[src/rtl/axi_mmio_pkg.sv]
// Shared encodings for the MMIO device window: register indices, AXI response
// and burst codes, FSM states and per-beat helper functions.
package axi_mmio_pkg;

  typedef enum logic [1:0] {
    REG_MTIME     = 2'd0,
    REG_MTIMECMP  = 2'd1,
    REG_SERIAL_TX = 2'd2,
    REG_SCRATCH   = 2'd3
  } reg_idx_e;

  localparam logic [1:0] RESP_OKAY   = 2'b00;
  localparam logic [1:0] RESP_SLVERR = 2'b10;
  localparam logic [1:0] RESP_DECERR = 2'b11;

  localparam logic [1:0] BURST_FIXED = 2'b00;
  localparam logic [1:0] BURST_INCR  = 2'b01;
  localparam logic [1:0] BURST_WRAP  = 2'b10;

  localparam logic [2:0] SIZE_8B = 3'd3;

  typedef enum logic {
    R_IDLE,
    R_BURST
  } r_state_e;

  typedef enum logic [1:0] {
    W_IDLE,
    W_DATA,
    W_RESP
  } w_state_e;

  // Address-derived response of one beat; decode failure outranks format errors.
  function automatic logic [1:0] beat_resp(input logic       in_window,
                                           input logic [2:0] byte_off,
                                           input logic [2:0] size,
                                           input logic [1:0] burst);
    if (!in_window) return RESP_DECERR;
    if (byte_off != 3'd0 || size != SIZE_8B || burst == BURST_WRAP) return RESP_SLVERR;
    return RESP_OKAY;
  endfunction

  function automatic logic [63:0] strb_merge(input logic [63:0] old_val,
                                             input logic [63:0] new_val,
                                             input logic [7:0]  strb);
    logic [63:0] merged;
    merged = old_val;
    for (int i = 0; i < 8; i++) begin
      if (strb[i]) merged[8*i +: 8] = new_val[8*i +: 8];
    end
    return merged;
  endfunction

endpackage

[src/rtl/axi_mmio_slave_regfile.sv]
// Device registers: free-running mtime, mtimecmp with registered timer irq,
// scratch, and the serial transmit pulse. Reads are combinational.
module axi_mmio_slave_regfile
  import axi_mmio_pkg::*;
(
  input  logic        clk,
  input  logic        rst_n,
  input  logic [1:0]  rd_addr,
  output logic [63:0] rd_data,
  input  logic        wr_en,
  input  logic [1:0]  wr_addr,
  input  logic [63:0] wr_data,
  input  logic [7:0]  wr_strb,
  output logic        timer_irq,
  output logic        tx_valid,
  output logic [7:0]  tx_data
);

  logic [63:0] mtime;
  logic [63:0] mtimecmp;
  logic [63:0] scratch;

  // NOTE: every always_comb output gets a default first so no path leaves it unassigned (no latch).
  always_comb begin
    rd_data = '0;
    case (rd_addr)
      REG_MTIME:    rd_data = mtime;
      REG_MTIMECMP: rd_data = mtimecmp;
      REG_SCRATCH:  rd_data = scratch;
      default:      rd_data = '0;
    endcase
  end

  // NOTE: sequential state uses non-blocking assignments so every register samples pre-edge values.
  always_ff @(posedge clk or negedge rst_n) begin
    if (!rst_n) begin
      mtime     <= '0;
      mtimecmp  <= '1;
      scratch   <= '0;
      timer_irq <= 1'b0;
      tx_valid  <= 1'b0;
      tx_data   <= '0;
    end else begin
      tx_valid  <= 1'b0;
      timer_irq <= (mtime >= mtimecmp);

      // A software write to mtime replaces that cycle's increment.
      if (wr_en && wr_addr == REG_MTIME) mtime <= strb_merge(mtime, wr_data, wr_strb);
      else                               mtime <= mtime + 64'd1;

      if (wr_en) begin
        case (wr_addr)
          REG_MTIMECMP: mtimecmp <= strb_merge(mtimecmp, wr_data, wr_strb);
          REG_SCRATCH:  scratch  <= strb_merge(scratch, wr_data, wr_strb);
          REG_SERIAL_TX: begin
            if (wr_strb[0]) begin
              tx_valid <= 1'b1;
              tx_data  <= wr_data[7:0];
            end
          end
          default: ;
        endcase
      end
    end
  end

endmodule

[src/rtl/axi_mmio_slave.sv]
// AXI4 responder for the 32-byte device window: independent read and write
// burst FSMs in front of axi_mmio_slave_regfile.
module axi_mmio_slave
  import axi_mmio_pkg::*;
#(
  parameter int C_S_AXI_ID_WIDTH   = 1,
  parameter int C_S_AXI_DATA_WIDTH = 64,
  parameter int C_S_AXI_ADDR_WIDTH = 64,
  parameter logic [C_S_AXI_ADDR_WIDTH-1:0] BASE_ADDR = 64'h0200_0000
) (
  input  logic                            S_AXI_ACLK,
  input  logic                            S_AXI_ARESETn,

  input  logic [C_S_AXI_ID_WIDTH-1:0]     S_AXI_ARID,
  input  logic [C_S_AXI_ADDR_WIDTH-1:0]   S_AXI_ARADDR,
  input  logic [7:0]                      S_AXI_ARLEN,
  input  logic [2:0]                      S_AXI_ARSIZE,
  input  logic [1:0]                      S_AXI_ARBURST,
  input  logic [3:0]                      S_AXI_ARCACHE,
  input  logic [2:0]                      S_AXI_ARPROT,
  input  logic [3:0]                      S_AXI_ARQOS,
  input  logic [3:0]                      S_AXI_ARREGION,
  input  logic                            S_AXI_ARVALID,
  output logic                            S_AXI_ARREADY,

  output logic [C_S_AXI_ID_WIDTH-1:0]     S_AXI_RID,
  output logic [C_S_AXI_DATA_WIDTH-1:0]   S_AXI_RDATA,
  output logic [1:0]                      S_AXI_RRESP,
  output logic                            S_AXI_RLAST,
  output logic                            S_AXI_RVALID,
  input  logic                            S_AXI_RREADY,

  input  logic [C_S_AXI_ID_WIDTH-1:0]     S_AXI_AWID,
  input  logic [C_S_AXI_ADDR_WIDTH-1:0]   S_AXI_AWADDR,
  input  logic [7:0]                      S_AXI_AWLEN,
  input  logic [2:0]                      S_AXI_AWSIZE,
  input  logic [1:0]                      S_AXI_AWBURST,
  input  logic [3:0]                      S_AXI_AWCACHE,
  input  logic [2:0]                      S_AXI_AWPROT,
  input  logic [3:0]                      S_AXI_AWQOS,
  input  logic [3:0]                      S_AXI_AWREGION,
  input  logic                            S_AXI_AWVALID,
  output logic                            S_AXI_AWREADY,

  input  logic [C_S_AXI_DATA_WIDTH-1:0]   S_AXI_WDATA,
  input  logic [C_S_AXI_DATA_WIDTH/8-1:0] S_AXI_WSTRB,
  input  logic                            S_AXI_WLAST,
  input  logic                            S_AXI_WVALID,
  output logic                            S_AXI_WREADY,

  output logic [C_S_AXI_ID_WIDTH-1:0]     S_AXI_BID,
  output logic [1:0]                      S_AXI_BRESP,
  output logic                            S_AXI_BVALID,
  input  logic                            S_AXI_BREADY,

  output logic                            timer_irq,
  output logic                            tx_valid,
  output logic [7:0]                      tx_data
);

  localparam int AW = C_S_AXI_ADDR_WIDTH;
  localparam logic [AW-1:0] BEAT_BYTES = {{(AW-4){1'b0}}, 4'd8};

  // Cache/prot/qos/region carry no meaning for a register window.
  logic unused_inputs;
  assign unused_inputs = ^{S_AXI_ARCACHE, S_AXI_ARPROT, S_AXI_ARQOS, S_AXI_ARREGION,
                           S_AXI_AWCACHE, S_AXI_AWPROT, S_AXI_AWQOS, S_AXI_AWREGION};

  r_state_e r_state;
  w_state_e w_state;

  logic [AW-1:0] r_addr, r_next_addr, rd_cur_addr, rd_off;
  logic [7:0]    r_cnt;
  logic [2:0]    r_size, rd_cur_size;
  logic [1:0]    r_burst, rd_cur_burst, rd_resp;
  logic          rd_in_window;
  logic [63:0]   rf_rd_data;
  logic [C_S_AXI_DATA_WIDTH-1:0] rd_beat_data;

  logic [AW-1:0] w_addr, w_next_addr, w_off;
  logic [7:0]    w_cnt;
  logic [2:0]    w_size;
  logic [1:0]    w_burst, w_addr_resp, w_beat_resp, w_resp_acc, w_resp_next;
  logic          w_in_window, w_len_err, w_hs, wr_en;

  // The beat loaded at a handshake is the AR address when idle, else the next burst address.
  assign r_next_addr = (r_burst == BURST_FIXED) ? r_addr : r_addr + BEAT_BYTES;

  always_comb begin
    rd_cur_addr  = r_next_addr;
    rd_cur_size  = r_size;
    rd_cur_burst = r_burst;
    if (r_state == R_IDLE) begin
      rd_cur_addr  = S_AXI_ARADDR;
      rd_cur_size  = S_AXI_ARSIZE;
      rd_cur_burst = S_AXI_ARBURST;
    end
  end

  assign rd_off       = rd_cur_addr - BASE_ADDR;
  assign rd_in_window = (rd_off[AW-1:5] == '0);
  assign rd_resp      = beat_resp(rd_in_window, rd_off[2:0], rd_cur_size, rd_cur_burst);
  assign rd_beat_data = (rd_resp == RESP_OKAY) ? rf_rd_data : '0;

  always_ff @(posedge S_AXI_ACLK or negedge S_AXI_ARESETn) begin
    if (!S_AXI_ARESETn) begin
      r_state       <= R_IDLE;
      S_AXI_ARREADY <= 1'b0;
      S_AXI_RVALID  <= 1'b0;
      S_AXI_RLAST   <= 1'b0;
      S_AXI_RDATA   <= '0;
      S_AXI_RRESP   <= RESP_OKAY;
      S_AXI_RID     <= '0;
      r_addr        <= '0;
      r_cnt         <= '0;
      r_size        <= '0;
      r_burst       <= '0;
    end else begin
      case (r_state)
        R_IDLE: begin
          S_AXI_ARREADY <= 1'b1;
          if (S_AXI_ARVALID && S_AXI_ARREADY) begin
            S_AXI_RID     <= S_AXI_ARID;
            r_addr        <= S_AXI_ARADDR;
            r_cnt         <= S_AXI_ARLEN;
            r_size        <= S_AXI_ARSIZE;
            r_burst       <= S_AXI_ARBURST;
            S_AXI_ARREADY <= 1'b0;
            S_AXI_RVALID  <= 1'b1;
            S_AXI_RLAST   <= (S_AXI_ARLEN == 8'd0);
            S_AXI_RDATA   <= rd_beat_data;
            S_AXI_RRESP   <= rd_resp;
            r_state       <= R_BURST;
          end
        end
        R_BURST: begin
          if (S_AXI_RREADY) begin
            if (r_cnt == 8'd0) begin
              S_AXI_RVALID  <= 1'b0;
              S_AXI_RLAST   <= 1'b0;
              S_AXI_ARREADY <= 1'b1;
              r_state       <= R_IDLE;
            end else begin
              r_addr      <= r_next_addr;
              r_cnt       <= r_cnt - 8'd1;
              S_AXI_RLAST <= (r_cnt == 8'd1);
              S_AXI_RDATA <= rd_beat_data;
              S_AXI_RRESP <= rd_resp;
            end
          end
        end
      endcase
    end
  end

  assign w_next_addr = (w_burst == BURST_FIXED) ? w_addr : w_addr + BEAT_BYTES;
  assign w_off       = w_addr - BASE_ADDR;
  assign w_in_window = (w_off[AW-1:5] == '0);
  assign w_addr_resp = beat_resp(w_in_window, w_off[2:0], w_size, w_burst);
  assign w_len_err   = S_AXI_WLAST != (w_cnt == 8'd0);
  assign w_beat_resp = (w_addr_resp != RESP_OKAY) ? w_addr_resp :
                       (w_len_err ? RESP_SLVERR : RESP_OKAY);
  assign w_resp_next = (w_resp_acc != RESP_OKAY) ? w_resp_acc : w_beat_resp;
  assign w_hs        = (w_state == W_DATA) && S_AXI_WVALID && S_AXI_WREADY;
  // A length mismatch only affects BRESP; address-level errors suppress the write.
  assign wr_en       = w_hs && (w_addr_resp == RESP_OKAY);

  always_ff @(posedge S_AXI_ACLK or negedge S_AXI_ARESETn) begin
    if (!S_AXI_ARESETn) begin
      w_state       <= W_IDLE;
      S_AXI_AWREADY <= 1'b0;
      S_AXI_WREADY  <= 1'b0;
      S_AXI_BVALID  <= 1'b0;
      S_AXI_BRESP   <= RESP_OKAY;
      S_AXI_BID     <= '0;
      w_addr        <= '0;
      w_cnt         <= '0;
      w_size        <= '0;
      w_burst       <= '0;
      w_resp_acc    <= RESP_OKAY;
    end else begin
      case (w_state)
        W_IDLE: begin
          S_AXI_AWREADY <= 1'b1;
          if (S_AXI_AWVALID && S_AXI_AWREADY) begin
            S_AXI_BID     <= S_AXI_AWID;
            w_addr        <= S_AXI_AWADDR;
            w_cnt         <= S_AXI_AWLEN;
            w_size        <= S_AXI_AWSIZE;
            w_burst       <= S_AXI_AWBURST;
            w_resp_acc    <= RESP_OKAY;
            S_AXI_AWREADY <= 1'b0;
            S_AXI_WREADY  <= 1'b1;
            w_state       <= W_DATA;
          end
        end
        W_DATA: begin
          if (w_hs) begin
            w_resp_acc <= w_resp_next;
            w_addr     <= w_next_addr;
            if (w_cnt != 8'd0) w_cnt <= w_cnt - 8'd1;
            if (S_AXI_WLAST) begin
              S_AXI_WREADY <= 1'b0;
              S_AXI_BVALID <= 1'b1;
              S_AXI_BRESP  <= w_resp_next;
              w_state      <= W_RESP;
            end
          end
        end
        W_RESP: begin
          if (S_AXI_BREADY) begin
            S_AXI_BVALID  <= 1'b0;
            S_AXI_AWREADY <= 1'b1;
            w_state       <= W_IDLE;
          end
        end
        default: w_state <= W_IDLE;
      endcase
    end
  end

  axi_mmio_slave_regfile u_regfile (
    .clk       (S_AXI_ACLK),
    .rst_n     (S_AXI_ARESETn),
    .rd_addr   (rd_off[4:3]),
    .rd_data   (rf_rd_data),
    .wr_en     (wr_en),
    .wr_addr   (w_off[4:3]),
    .wr_data   (S_AXI_WDATA),
    .wr_strb   (S_AXI_WSTRB),
    .timer_irq (timer_irq),
    .tx_valid  (tx_valid),
    .tx_data   (tx_data)
  );

endmodule

[config.mk]
export PLATFORM = ihp-sg13g2
export DESIGN_NAME = axi_mmio_slave
export DESIGN_NICKNAME = d
export VERILOG_FILES = /design/src/rtl/axi_mmio_pkg.sv /design/src/rtl/axi_mmio_slave_regfile.sv /design/src/rtl/axi_mmio_slave.sv
export SDC_FILE = /design/constraint.sdc
export NUM_CORES = 1
export LEC_CHECK = 0
export ABC_CLOCK_PERIOD_IN_PS = 2000
export CAP_MARGIN = 10
export CELL_PAD_IN_SITES_DETAIL_PLACEMENT = 1
export CELL_PAD_IN_SITES_GLOBAL_PLACEMENT = 1
export CORE_ASPECT_RATIO = 0.6
export CORE_MARGIN = 25
export CORE_UTILIZATION = 35
export CTS_CLUSTER_DIAMETER = 200
export DETAILED_ROUTE_END_ITERATION = 16
export DONT_BUFFER_PORTS = 1
export GPL_TIMING_DRIVEN = 0
export HOLD_SLACK_MARGIN = 0.03
export PLACE_DENSITY = 0.72
export SLEW_MARGIN = 25
export SYNTH_ARGS = -nofsm -noshare
export SYNTH_HDL_FRONTEND = slang
export SYNTH_SLANG_ARGS = --single-unit
[constraint.sdc]
create_clock -name S_AXI_ACLK -period 2 [get_ports S_AXI_ACLK]
set_input_delay 0.1 -clock S_AXI_ACLK [delete_from_list [all_inputs] [get_ports S_AXI_ACLK]]
set_output_delay 0.1 -clock S_AXI_ACLK [all_outputs]
set_load 0.01 [all_outputs]
# After elaboration in Yosys (flattened, before gate mapping)
# Cells that the tools add are included.
# word_totals
output_inout_bits,86
ff_bits,437
in_bits,266
# classes
n_eq_ne,31
n_reduce_logical,61
order_cmp,1
n_bitwise,1
addsub,7
n_mux,92
# op_table
operator,n
two-way mux 64 bit,13
one-hot mux 64 bit (2 select lines),3
one-hot mux 64 bit (3 select lines),1
"adder 64 x 4 -> 64 bit, second input constant",2
"subtractor 64 x 26 -> 64 bit, second input constant",2
zero test 59 bit,2
two-way mux 8 bit,14
"adder 64 x 1 -> 64 bit, second input constant",1
>= comparator 64 bit,1
AND reduction 3 bit,21
two-way mux 2 bit,21
one-hot mux 8 bit (2 select lines),2
"!= test 2 bit, second input constant",15
two-way mux 1 bit,27
zero test 8 bit,3
AND reduction 4 bit,5
"subtractor 8 x 1 -> 8 bit, second input constant",2
zero test 2 bit,7
one-hot mux 1 bit (2 select lines),7
"== test 2 bit, second input constant",6
AND reduction 2 bit,5
nonzero test 2 bit,5
"== test 8 x 1 -> 1 bit, second input constant",1
one-hot mux 2 bit (2 select lines),2
11 further kinds,25

# Depth between registers and ports, before layout
# Gate-level depths: netlist (run 1).
# depth
ltp_word,16
mapped_depth,17
ltp_nobuf,9

# Modules after synthesis
# From an unflattened synthesis (run 1), not the netlist that was laid out.
# hier_totals
cells_unflattened,3426
area_unflattened_um2,50195.9
# by_module_without_submodules
module,cells_per_inst,area_per_inst_um2,n_inst
axi_mmio_slave,1942,28199.6,1
axi_mmio_slave_regfile,1484,21996.4,1

# Worst setup path after synthesis (run 1)
# Ideal clock, no wire load.
# synth_timing
path_kind,register to register
from,register r_addr[10]
to,register S_AXI_RDATA[58]
synth_period_minus_slack_ns,2.196
stages_incl_launch_ff,18
arrival_ns,2.068
n_path_buf,8
required_ns,1.872
setup_slack_ns,-0.196
path_cell_list,dfrbpq_1 -> buf_8 -> nand4_1 -> buf_2 -> or4_1 -> buf_4 -> or4_1 -> buf_4 -> or3_1 -> buf_1 -> a22oi_1 -> a22oi_1 -> nor4_1 -> nand4_1 -> buf_4 -> buf_16 -> buf_8 -> o21ai_1
# synth_between
elab_chain_len,11
word_cells_on_any_way,12
classes_between,add/sub (2); mux (8); reduce/logical (2)
# synth_rtl
element,line,text
start: declaration,axi_mmio_slave.sv:72,"logic [AW-1:0] r_addr, r_next_addr, rd_cur_addr, rd_off;"
start signal: assignment,axi_mmio_slave.sv:144,r_addr <= r_next_addr;
adder 64 x 4 -> 64 bit,axi_mmio_slave.sv:87,assign r_next_addr = (r_burst == BURST_FIXED) ? r_addr : r_addr + BEAT_BYTES;
two-way mux 64 bit *,axi_mmio_slave.sv:87,
two-way mux 64 bit *,axi_mmio_slave.sv:93,if (r_state == R_IDLE) begin
subtractor 64 x 26 -> 64 bit *,axi_mmio_slave.sv:100,assign rd_off = rd_cur_addr - BASE_ADDR;
zero test 59 bit *,axi_mmio_slave.sv:101,assign rd_in_window = (rd_off[AW-1:5] == '0);
two-way mux 2 bit *,axi_mmio_pkg.sv:39,if (byte_off != 3'd0 || size != SIZE_8B || burst == BURST_WRAP) return RESP_SLVERR;
zero test 2 bit *,axi_mmio_slave.sv:103,assign rd_beat_data = (rd_resp == RESP_OKAY) ? rf_rd_data : '0;
two-way mux 64 bit *,axi_mmio_slave.sv:103,
two-way mux 64 bit,axi_mmio_slave.sv:138,if (r_cnt == 8'd0) begin
two-way mux 64 bit,axi_mmio_slave.sv:137,if (S_AXI_RREADY) begin
one-hot mux 64 bit (2 select lines) *,axi_mmio_slave.sv:119,case (r_state)
end signal: assignment,axi_mmio_slave.sv:131,S_AXI_RDATA <= rd_beat_data;
end signal: assignment,axi_mmio_slave.sv:147,S_AXI_RDATA <= rd_beat_data;
end: declaration,axi_mmio_slave.sv:27,"output logic [C_S_AXI_DATA_WIDTH-1:0] S_AXI_RDATA,"
# Every way passes the cells marked *; elsewhere a longest branch is shown, timed or not. The select of a mux whose other input is x is not followed.
# A chain may end at the register's enable or synchronous reset.

# Worst setup path in the final report (run 1)
# layout_timing
from,register r_addr[11]
to,register S_AXI_RDATA[46]
# Same word-level chain as after synthesis.

==> key figures, run 1 <==
Die
  – Die area: 179000 µm²
  – Die Y: 338 µm
  – I/O pin total: 352
  – Core area: 136000 µm²
  – Row cnt: 75
  – Initial Utilization: 0.356
  – N_taps: 0
  – Die W: 530 µm

Synthesis
  – Synthesized area: 48500 µm²
  – Sequential area share after synthesis: 0.442
  – Synth area leader: dfrbpq_1
  – Syn Area/Cell: 14.6 µm²
  – Syn Inst Count: 3328
  – Mapped Nets: 3594
  – Synth top area share: 0.442
  – Synth cell types: 33
  – Ys Warns: 1
  – Yosys reg bits: 437
  – Synth area leaders: dfrbpq_1 44%, o21ai_1 7.4%, buf_1 5.5%

Global route
  – Initial antenna violation count: 1
  – Vias in the first global route: 28600
  – Largest net degree at the start of global routing: 369
  – Wire length of the first global-routing pass: 245 mm
  – GRT overflow: 0
  – Total track usage: 0.122

Drt
  – DRC viols: 0
  – Vias/cell: 7.02
  – First DRT Iteration DRCs: 1961
  – Metal2 WL: 77.7 mm
  – Routed wl Metal4: 8.25 mm
  – Routed Wire Length: 184 mm
  – Routed Antenna Nets: 0
  – Vias: 28400
  – Routed wl Metal3: 95.0 mm
  – WL/cell: 45.3 µm
  – Router iterations before antenna repair: 5

Placement
  – HPWL after DPL: 134 mm
  – Routability cong.: 0.563
  – Pre-CTS setup slack: -2390 ps
  – Placed cell areas: 49700 µm²
  – Buffers on Ports: 0

Min path
  – Worst Hold Class: in -> reg
  – Hold path depth: 3
  – Hold path start: S_AXI_ARLEN[0]
  – Endpoint, Worst Hold: r_cnt[0]

Worst setup path
  – Critical path class: reg -> reg
  – Crit end category: flop
  – Number of cells on the worst reg-to-reg path: 21
  – Worst Path Arrival: 3390 ps
  – Reg-to-reg startpoint: r_addr[11]
  – Req. time, crit path: 2160 ps
  – CP Max Fanout: 8
  – Worst R2R End: S_AXI_RDATA[46]
  – CP Launch Type: flop
  – R2r setup slk: -1230 ps

Clocking
  – H-Tree Depth: 3
  – CTS tree: built
  – Clock root cell: buf_16
  – Clk pin slew, worst setup/hold paths: 30 ps
  – Sink Count: 437
  – Cts bufs inserted: 64
  – Clk buf depth: 3
  – Clk Latency, worst-skew pair: 300 ps

Timing
  – Minimum clock period: 3230 ps
  – Slew Limit Fails: 0
  – Clock Skews: 9.66 ps
  – Worst slew pin tran: 659 ps
  – Final setup viols: 236
  – Final Hold Viols: 0
  – RSZ-0062 raised after global routing: yes
  – Rel. slew slack: 0.737
  – Tcrit/Tclk final: 1.61
  – Max-fanout violation count: 2
  – Final WS setup: -1230 ps
  – Max Freq: 310 MHz

Outcome
  – Failing checks: max-fanout violations, negative setup slack
  – Status: finished with violations

Job
  – Max capacitance violation total: 0

Layout
  – Layout area overhead: 31.4%
  – Share of post-route cells with drive strength above 1: 0.153
  – Finished Cell Area: 63700 µm²
  – Layout Nets: 4313

Power
  – Max VDD drop: 12.0 mV
  – Total leakage power: 4630 nW
  – Pwr dens: 542 nW/µm²
## metrics by stage
step                      TNS [ps]  total power [mW]   util  cells  hold WS [ps]
after global placement     -230610              23.2  0.356   3328           186
after detailed placement   -438340              24.4  0.365   3487           186
after global routing       -104510              35.6  0.468   4048          45.6
after CTS                   -64290              33.3  0.444   3881          35.6
final                       -87340              34.5  0.468   4048           116
after floorplan              -5870              19.9      -   3328           181
## routing by layer
metal / vias up / GRT usage / share of wire
Metal3: 1187 / 0.239 / 0.52
Metal1: 13200 / - / -
Metal5: - / 0.00507 / 0.014
Metal4: 118 / 0.00487 / 0.045
Metal2: 13900 / 0.240 / 0.42
## placed cells by master, fill, tap and decap left out, types with 119 or more instances in the layout
cell type / count
o21ai_1: 397
dfrbpq_1: 418
nor2_1: 221
a22oi_1: 127
buf_1: 551
nand2_1: 282
buf_16: 131
dlygate4sd3_1: 228
inv_1: 149
a21oi_1: 243
buf_2: 119
## final cells by class
class	instances	area [µm²]
fillers	9229	72400
multi-input cells	2266	23200
flip-flops and latches	437	21400
repair buffers	728	10600
plain buffers	400	4640
clock buffers	66	2970
inverters	150	818
diodes	1	5.44
## synthesized netlist by cell type
library cell    n
nor3_1         83
or2_1          35
xnor2_1        36
nor2b_1        26
nor4_2          8
nor4_1         63
nand4_1        78
nand2b_1       75
nand3b_1        6
o21ai_1       397
buf_1         367
nor2_1        246
nand2_2         2
buf_8           9
xor2_1         18
buf_2          74
nand2_1       315
buf_16          1
buf_4          24
a21o_1         36
and3_1         34
inv_1         150
mux2_1        115
and2_1         82
a22oi_1       127
nand3_1       104
or4_1          11
nor3_2          2
and4_1         25
or3_1           9
a221oi_1       59
a21oi_1       274
dfrbpq_1      437
## critical path, cell delays in order (launching register included)
cell	delay [ps]
dfrbpq_1	190
buf_8	80
nand4_1	140
buf_2	120
or4_1	240
buf_8	100
buf_16	80
nor4_2	160
buf_2	150
nand2_2	70
a221oi_1	140
buf_2	160
nand4_1	240
nor4_2	190
buf_1	100
nand4_1	290
buf_4	180
buf_16	80
buf_2	90
buf_8	90
buf_8	80
o21ai_1	100
## registers in the layout, indices dropped and copies added, names as in the netlist, 3 cells and up
signal              flops
r_size                  3
w_cnt                   8
w_size                  3
r_cnt                   8
w_addr                 64
u_regfile.tx_data       8
u_regfile.mtime        64
u_regfile.scratch      64
S_AXI_RDATA            64
u_regfile.mtimecmp     64
r_addr                 64
## power breakdown
part	switching (mW)	total [mW]	internal (mW)
registers	0.866	14.6	13.7
clock network	2.82	7.58	4.76
logic	7.92	12.4	4.45
## worst max-delay path by stage
| stage | cells past startpoint | slack (ps) | startpoint | to |
|---|---|---|---|---|
| floorplan | 16 | -110 | r_addr[10] | S_AXI_RDATA[58] |
| global placement | 14 | -1330 | r_addr[29] | S_AXI_RDATA[42] |
| detailed placement | 20 | -2390 | r_state | S_AXI_RDATA[21] |
| CTS | 20 | -970 | r_addr[4] | S_AXI_RDATA[24] |
| global route | 25 | -1300 | r_addr[11] | S_AXI_RRESP[0] |
| finish | 21 | -1230 | r_addr[11] | S_AXI_RDATA[46] |
## cell families after synthesis
group / Yosys count / share of synthesized area
simple gates: 1204 / 0.220
compound gates: 893 / 0.181
flops: 437 / 0.442
buf+inv: 625 / 0.0982
mux: 115 / 0.0430
xor+xnor: 54 / 0.0162
## what timing repair did
action,4_1_cts,5_1_grt
resized for setup,491,282
endpoints found under the hold margin,379,27
pin swaps,159,151
setup buffers,184,127
endpoints found under the setup margin,396,374
hold buffers,224,5
Power figures use the tool's default switching activity.
==> inputs of run 2 (changes only) <==
--- a/config.mk
+++ b/config.mk
@@ -12,12 +12,15 @@
 export CORE_ASPECT_RATIO = 0.6
 export CORE_MARGIN = 25
 export CORE_UTILIZATION = 35
+export CTS_BUF_LIST = sg13g2_buf_8
 export CTS_CLUSTER_DIAMETER = 200
 export DETAILED_ROUTE_END_ITERATION = 16
 export DONT_BUFFER_PORTS = 1
+export GPL_ROUTABILITY_DRIVEN = 0
 export GPL_TIMING_DRIVEN = 0
 export HOLD_SLACK_MARGIN = 0.03
 export PLACE_DENSITY = 0.72
+export SETUP_SLACK_MARGIN = 0.05
 export SLEW_MARGIN = 25
 export SYNTH_ARGS = -nofsm -noshare
 export SYNTH_HDL_FRONTEND = slang
==> run 2 against run 1 <==
Effect of this change: the flow finishes with violations (negative hold slack, negative setup slack); clock skew increased by 16 ps; sequential power about the same; largest power group unchanged; sequential cell count unchanged; critical path type unchanged; non-clock buffer count is 65 higher; cell area up 0.56%; die area unchanged; critical endpoint is now S_AXI_RDATA[5]; final cell count grew 1.6%; fmax grew 5.1%; power shrank 6.3%.
==> key figures, run 2 (synthesis results as in run 1) <==
Outcome
  – Status: finished with violations
  – Failing checks: negative hold slack, negative setup slack

Drt
  – Vias/cell: 7.03 (+0.11%)
  – Router iterations before antenna repair: 5 (unchanged)
  – DRC viols: 0 (unchanged)
  – Routed Wire Length: 186 mm (+1.6%)
  – First DRT Iteration DRCs: 2239 (+14%)
  – Routed Antenna Nets: 0 (unchanged)
  – Vias: 28900 (+1.7%)
  – WL/cell: 45.4 µm (about the same)

Worst setup path
  – Critical path buffer and inverter count: 11 (-1)
  – CP Launch Type: flop
  – CP Max Fanout: 5 (-3)
  – Req. time, crit path: 2210 ps (+50 ps)
  – Critical Path Slowest Stage Cell: nor4_1
  – Critical path class: reg -> reg
  – Worst path top cell family by delay: simple AND/OR/NAND/NOR gates
  – Crit end category: flop
  – Worst path cell trace: buf_8 -> nand4_1 -> buf_4 -> or4_1 -> buf_8 -> buf_16 -> buf_4 -> buf_1 -> nor4_1 -> xnor2_1 -> nor2_1 -> a21oi_1 -> nor4_2 -> nand4_1 -> buf_4 -> buf_16 -> buf_16 -> buf_4 -> buf_16 -> o21ai_1
  – Critical path's largest stage delay: 320 ps (+30 ps)
  – Worst Path Arrival: 3280 ps (-110 ps)

Die
  – N_taps: 0 (unchanged)
  – Die Y: 338 µm (unchanged)
  – Core area: 136000 µm² (unchanged)
  – Die area: 179000 µm² (unchanged)
  – Row cnt: 75 (unchanged)
  – I/O pin total: 352 (unchanged)
  – Initial Utilization: 0.356 (unchanged)
  – Die W: 530 µm (unchanged)

Power
  – Internal: 20.9 mW (-9.0%)
  – Reg power frac: 0.452 (+0.030)
  – Clk pwr share: 0.151 (-0.069)
  – Total leakage power: 4610 nW (-0.44%)
  – Switch Pwr: 11.5 mW (-0.99%)
  – Max VDD drop: 8.55 mV (-29%)
  – Comb pwr share: 0.398 (+0.040)
  – Total Power: 32.4 mW (-6.3%)
  – Sw Ratio: 0.355 (+0.0190)
  – Pwr dens: 505 nW/µm² (-6.8%)

Placement
  – Placed cell areas: 49700 µm² (about the same)
  – Total placed cells including tap cells: 3487 (unchanged)
  – HPWL after DPL: 134 mm (-0.21%)
  – Buffers on Ports: 0 (unchanged)
  – Pre-CTS setup slack: -2320 ps (+66.9 ps)

Timing
  – Max Freq: 326 MHz (+5.1%)
  – Slew Limit Fails: 0 (unchanged)
  – Max-fanout violation count: 0 (-2)
  – Final WS setup: -1070 ps (+158 ps)
  – Minimum clock period: 3070 ps (-158 ps)
  – Final setup viols: 243 (+3.0%)
  – Fin Hold WS: -72.8 ps (-189 ps)
  – Clock Skews: 26.1 ps (+16.5 ps)
  – RSZ-0062 raised after global routing: yes
  – Worst slew pin tran: 565 ps (-93.8 ps)
  – Tcrit/Tclk final: 1.53 (-0.0790)
  – Rel. slew slack: 0.775 (+0.0374)
  – Setup TNS: -78590 ps (+8740 ps)
  – Final Hold Viols: 26 (+26)

Layout
  – Layout area overhead: 32.2%
  – Share of post-route cells with drive strength above 1: 0.173 (+0.0197)
  – Antenna cells: 0 (-1)
  – Commonest non-fill, non-tap cell in the layout: buf_1
  – Layout Nets: 4378 (+1.5%)
  – Fin cells: 4112 (+1.6%)
  – Most frequent cells in the layout: 533 x buf_1, 420 x dfrbpq_1, 397 x o21ai_1, 271 x nand2_1, 242 x a21oi_1
  – Finished Cell Area: 64100 µm² (+0.56%)
  – Fillers: 9168 (-0.66%)
  – Util after Layout: 0.471 (+0.00263)

Global route
  – Initial antenna violation count: 0 (-1)
  – GRT overflow: 0 (unchanged)
  – Total track usage: 0.124 (+0.00105)
  – Largest net degree at the start of global routing: 343 (-7.0%)
  – Wire length of the first global-routing pass: 247 mm (+0.81%)
  – Vias in the first global route: 28800 (+0.68%)

Clocking
  – Sink Count: 437 (unchanged)
  – CTS tree: built
  – Clk buf depth: 3 (unchanged)
  – H-Tree Depth: 3 (unchanged)
  – Clk Latency, worst-skew pair: 360 ps (+60 ps)
  – Cts bufs inserted: 64 (unchanged)
  – Clk pin slew, worst setup/hold paths: 40 ps (about the same)
  – Clock root cell: buf_8

Min path
  – Worst Hold Class: in -> async

Job
  – Max capacitance violation total: 0 (unchanged)
==> run 2: layout make-up <==
| cell class | instances | area, µm² | area share |
|---|---|---|---|
| Sequential cell | 437 | 21400 | 0.335 |
| Timing Repair Buffer | 777 | 11800 | 0.184 |
| Multi-Input combinational cell | 2266 | 23300 | 0.364 |
| Buffer | 416 | 5180 | 0.0809 |
| Clock buffer | 66 | 1560 | 0.0243 |
| Inverter | 150 | 833 | 0.0130 |
==> run 2: path summary, 6_finish.rpt <==
path / endpoint / cells after the start / slack [ps] / from
max: S_AXI_RDATA[5] / 20 / -1070 / r_addr[5]
min: S_AXI_RRESP[0] / 0 / -70 / S_AXI_ARESETn
max reg2reg: S_AXI_RDATA[5] / 20 / -1070 / r_addr[5]
min reg2reg: u_regfile.mtimecmp[0] / 2 / 300 / u_regfile.mtimecmp[0]
max in group asynchronous: u_regfile.scratch[21] / 6 / 760 / S_AXI_ARESETn
min in group S_AXI_ACLK: u_regfile.mtime[11] / 4 / 90 / S_AXI_WSTRB[1]
==> run 2: routing by layer <==
| layer | wire [µm] | GRT usage | part of all wire | up-vias |
|---|---|---|---|---|
| Metal5 | 2760 | 0.00390 | 0.015 | - |
| Metal4 | 8890 | 0.00496 | 0.048 | 126 |
| Metal3 | 95700 | 0.241 | 0.51 | 1300 |
| Metal2 | 79200 | 0.243 | 0.42 | 14100 |
| Metal1 | - | - | - | 13400 |
==> run 2: worst reg2reg max path, stage delays in order (launching register included) <==
cell and delay (ps):
dfrbpq_2 200, buf_8 80, nand4_1 150, buf_4 130
or4_1 200, buf_8 100, buf_16 80, buf_4 90
buf_1 70, nor4_1 320, xnor2_1 150, nor2_1 120
a21oi_1 130, nor4_2 260, nand4_1 280, buf_4 150
buf_16 80, buf_16 80, buf_4 80, buf_16 70
o21ai_1 100
==> run 2: power by group through the flow <==
stage | registers, mW | logic, mW | clock network (mW)
finish | 14.6 | 12.9 | 4.88
detailed placement | 14.4 | 10.1 | 0
global placement | 14.3 | 8.85 | 0
global route | 14.7 | 13.6 | 5.18
CTS | 14.3 | 11.8 | 4.86
floorplan | 14.1 | 5.79 | 0
==> run 2: repair_timing <==
item                                   in CTS  in global routing
hold buffers                              230                  2
setup buffers                             229                138
endpoints found under the hold margin     362                  6
gates resized for setup                   615                315
setup endpoints to repair                 398                395
pin swaps                                 189                148
cloned                                      0                  0
==> inputs of run 3 (changes only) <==
--- a/config.mk
+++ b/config.mk
@@ -20,6 +20,7 @@
 export GPL_TIMING_DRIVEN = 0
 export HOLD_SLACK_MARGIN = 0.03
 export PLACE_DENSITY = 0.72
+export RECOVER_POWER = 100
 export SETUP_SLACK_MARGIN = 0.05
 export SLEW_MARGIN = 25
 export SYNTH_ARGS = -nofsm -noshare
==> run 3 against run 2 <==
Effect of this change: the flow still finishes with violations (negative hold slack, negative setup slack); worst setup slack worse by 1.6 ps; sequential share of layout area about the same; worst hold slack worse by 5.8 ps; wire length about the same; core utilization down 0.076 points; clock skew down 3.7 ps; die area unchanged.
==> key figures, run 3 (synthesis results as in run 1) <==
Outcome
  – Status: finished with violations
  – Failing checks: negative hold slack, negative setup slack

Die
  – Core area: 136000 µm² (unchanged)
  – Initial Utilization: 0.356 (unchanged)
  – Die area: 179000 µm² (unchanged)
  – Die Y: 338 µm (unchanged)
  – N_taps: 0 (unchanged)
  – Row cnt: 75 (unchanged)
  – I/O pin total: 352 (unchanged)
  – Die W: 530 µm (unchanged)

Drt
  – Max layer used: Metal5
  – Metal2 WL: 79.1 mm (about the same)
  – Routed wl Metal3: 95.2 mm (-0.46%)
  – First DRT Iteration DRCs: 2131 (-4.8%)
  – Routed Antenna Nets: 0 (unchanged)
  – WL/cell: 45.4 µm (about the same)
  – Router iterations before antenna repair: 5 (unchanged)
  – Routed wl Metal4: 8.89 mm (unchanged)
  – Vias/cell: 7.05 (+0.22%)
  – DRC viols: 0 (unchanged)
  – Vias: 29000 (+0.22%)
  – Routed Wire Length: 187 mm (about the same)

Layout
  – Layout area overhead: 32.0%
  – Share of post-route cells with drive strength above 1: 0.169 (-0.00438)
  – Most frequent cells in the layout: 542 x buf_1, 422 x dfrbpq_1, 397 x o21ai_1, 271 x nand2_1, 242 x a21oi_1
  – Util after Layout: 0.470 (-0.000760)
  – Antenna cells: 0 (unchanged)
  – Fin cells: 4112 (unchanged)
  – Layout Nets: 4378 (unchanged)
  – Commonest non-fill, non-tap cell in the layout: buf_1

Worst setup path
  – Critical path's largest stage delay: 250 ps (-70 ps)
  – Req. time, crit path: 2210 ps (about the same)
  – Crit end category: flop
  – Reg-to-reg startpoint: r_addr[5]
  – Critical Path Slowest Stage Cell: nand4_1
  – CP Launch Type: flop
  – Worst path cell trace: buf_8 -> nand4_1 -> buf_4 -> or4_1 -> buf_8 -> buf_16 -> nor4_2 -> buf_2 -> nand2_2 -> a221oi_1 -> buf_2 -> nand4_1 -> nor4_2 -> nand4_1 -> buf_4 -> buf_16 -> buf_16 -> buf_4 -> buf_16 -> o21ai_1
  – CP Max Fanout: 5 (unchanged)
  – Worst path top cell family by delay: simple AND/OR/NAND/NOR gates
  – Setup crit start: r_addr[5]
  – Most frequent CP cell: buf_16
  – Critical path class: reg -> reg
  – R2r setup slk: -1070 ps (about the same)
  – Worst Path Arrival: 3280 ps (about the same)
  – Critical path buffer and inverter count: 11 (unchanged)

Placement
  – HPWL after DPL: 134 mm (unchanged)
  – Buffers on Ports: 0 (unchanged)
  – Pre-CTS setup slack: -2320 ps (unchanged)
  – Total placed cells including tap cells: 3487 (unchanged)

Power
  – Pwr dens: 505 nW/µm² (about the same)
  – Total Power: 32.3 mW (-0.22%)
  – Sw Ratio: 0.355 (about the same)
  – Clk pwr share: 0.151 (about the same)
  – Switch Pwr: 11.5 mW (-0.32%)
  – Internal: 20.8 mW (-0.16%)
  – Total leakage power: 4620 nW (about the same)
  – Comb pwr share: 0.397 (about the same)
  – Reg power frac: 0.453 (about the same)
  – Max VDD drop: 8.55 mV (about the same)

Timing
  – Minimum clock period: 3070 ps (+1.60 ps)
  – Slew Limit Fails: 0 (unchanged)
  – Fin Hold WS: -78.5 ps (-5.78 ps)
  – Rel. slew slack: 0.771 (-0.00404)
  – Final WS setup: -1070 ps (-1.60 ps)
  – Max Freq: 326 MHz (about the same)
  – Worst slew pin tran: 575 ps (+10.1 ps)
  – Clock Skews: 22.4 ps (-3.67 ps)
  – Max-fanout violation count: 0 (unchanged)
  – RSZ-0062 raised after global routing: yes
  – Final Hold Viols: 26 (unchanged)
  – Tcrit/Tclk final: 1.54 (about the same)
  – Final setup viols: 350 (+44%)

Job
  – Max capacitance violation total: 0 (unchanged)

Clocking
  – Clk buf depth: 3 (unchanged)
  – Cts bufs inserted: 64 (unchanged)
  – Clock root cell: buf_8
  – Sink Count: 437 (unchanged)
  – H-Tree Depth: 3 (unchanged)
  – Clk Latency, worst-skew pair: 360 ps (about the same)
  – Clk pin slew, worst setup/hold paths: 50 ps (about the same)
  – CTS tree: built

Global route
  – Largest net degree at the start of global routing: 343 (unchanged)
  – Initial antenna violation count: 0 (unchanged)
  – Wire length of the first global-routing pass: 247 mm (unchanged)
  – Vias in the first global route: 28800 (unchanged)
  – GRT overflow: 0 (unchanged)
  – Total track usage: 0.124 (unchanged)

Min path
  – Worst Hold Class: in -> async
## run 3: cell count changes in the layout (fill, tap and decap cells not counted), sizes merged
cell / before / now
buf: 1027 / 1026
dlygate4sd2: 0 / 1
## run 3: power by group through the flow
stage | Combinational [mW] | Clock [mW] | Sequential, mW
after floorplan | 5.79 | 0 | 14.1
after global placement | 8.85 | 0 | 14.3
after detailed placement | 10.1 | 0 | 14.4
after CTS | 11.8 | 4.86 | 14.3
after global routing | 13.5 | 5.18 | 14.7
final | 12.8 | 4.87 | 14.6
## run 3: routing by layer
metal / up-vias / track usage
Metal1: 13400 / -
Metal2: 14100 / 0.243
Metal3: 1333 / 0.241
Metal4: 163 / 0.00496
Metal5: - / 0.00390
## run 3: final timing paths
kind | cells after the start | to
min | 0 | S_AXI_RRESP[0]
min reg2reg | 2 | u_regfile.mtimecmp[0]
min in group S_AXI_ACLK | 4 | u_regfile.mtime[11]
max reg2reg | 20 | S_AXI_RDATA[5]
max in group asynchronous | 6 | u_regfile.scratch[21]
max | 20 | S_AXI_RDATA[5]
## run 3: through the flow
stage	TNS, ps	cell area, µm²
after global placement	-220690	48500
after floorplan	-5870	48500
after global routing	-135620	64000
after detailed placement	-451300	49700
after CTS	-57990	60600
final	-101160	64000
## run 3: cell type report
type,count,area (µm²)
flip-flops and latches,437,21400
repair buffers,777,11700
fillers,9176,72100
inverters,150,833
multi-input cells,2266,23300
clock buffers,66,1560
plain buffers,416,5150
## run 3: what timing repair did
| action | 4_1_cts | 5_1_grt |
|---|---|---|
| endpoints found under the setup margin | 398 | 395 |
| pin swaps | 189 | 148 |
| hold endpoints to repair | 362 | 6 |
| setup buffers | 229 | 138 |
| resized for setup | 615 | 315 |
| hold buffers | 230 | 2 |
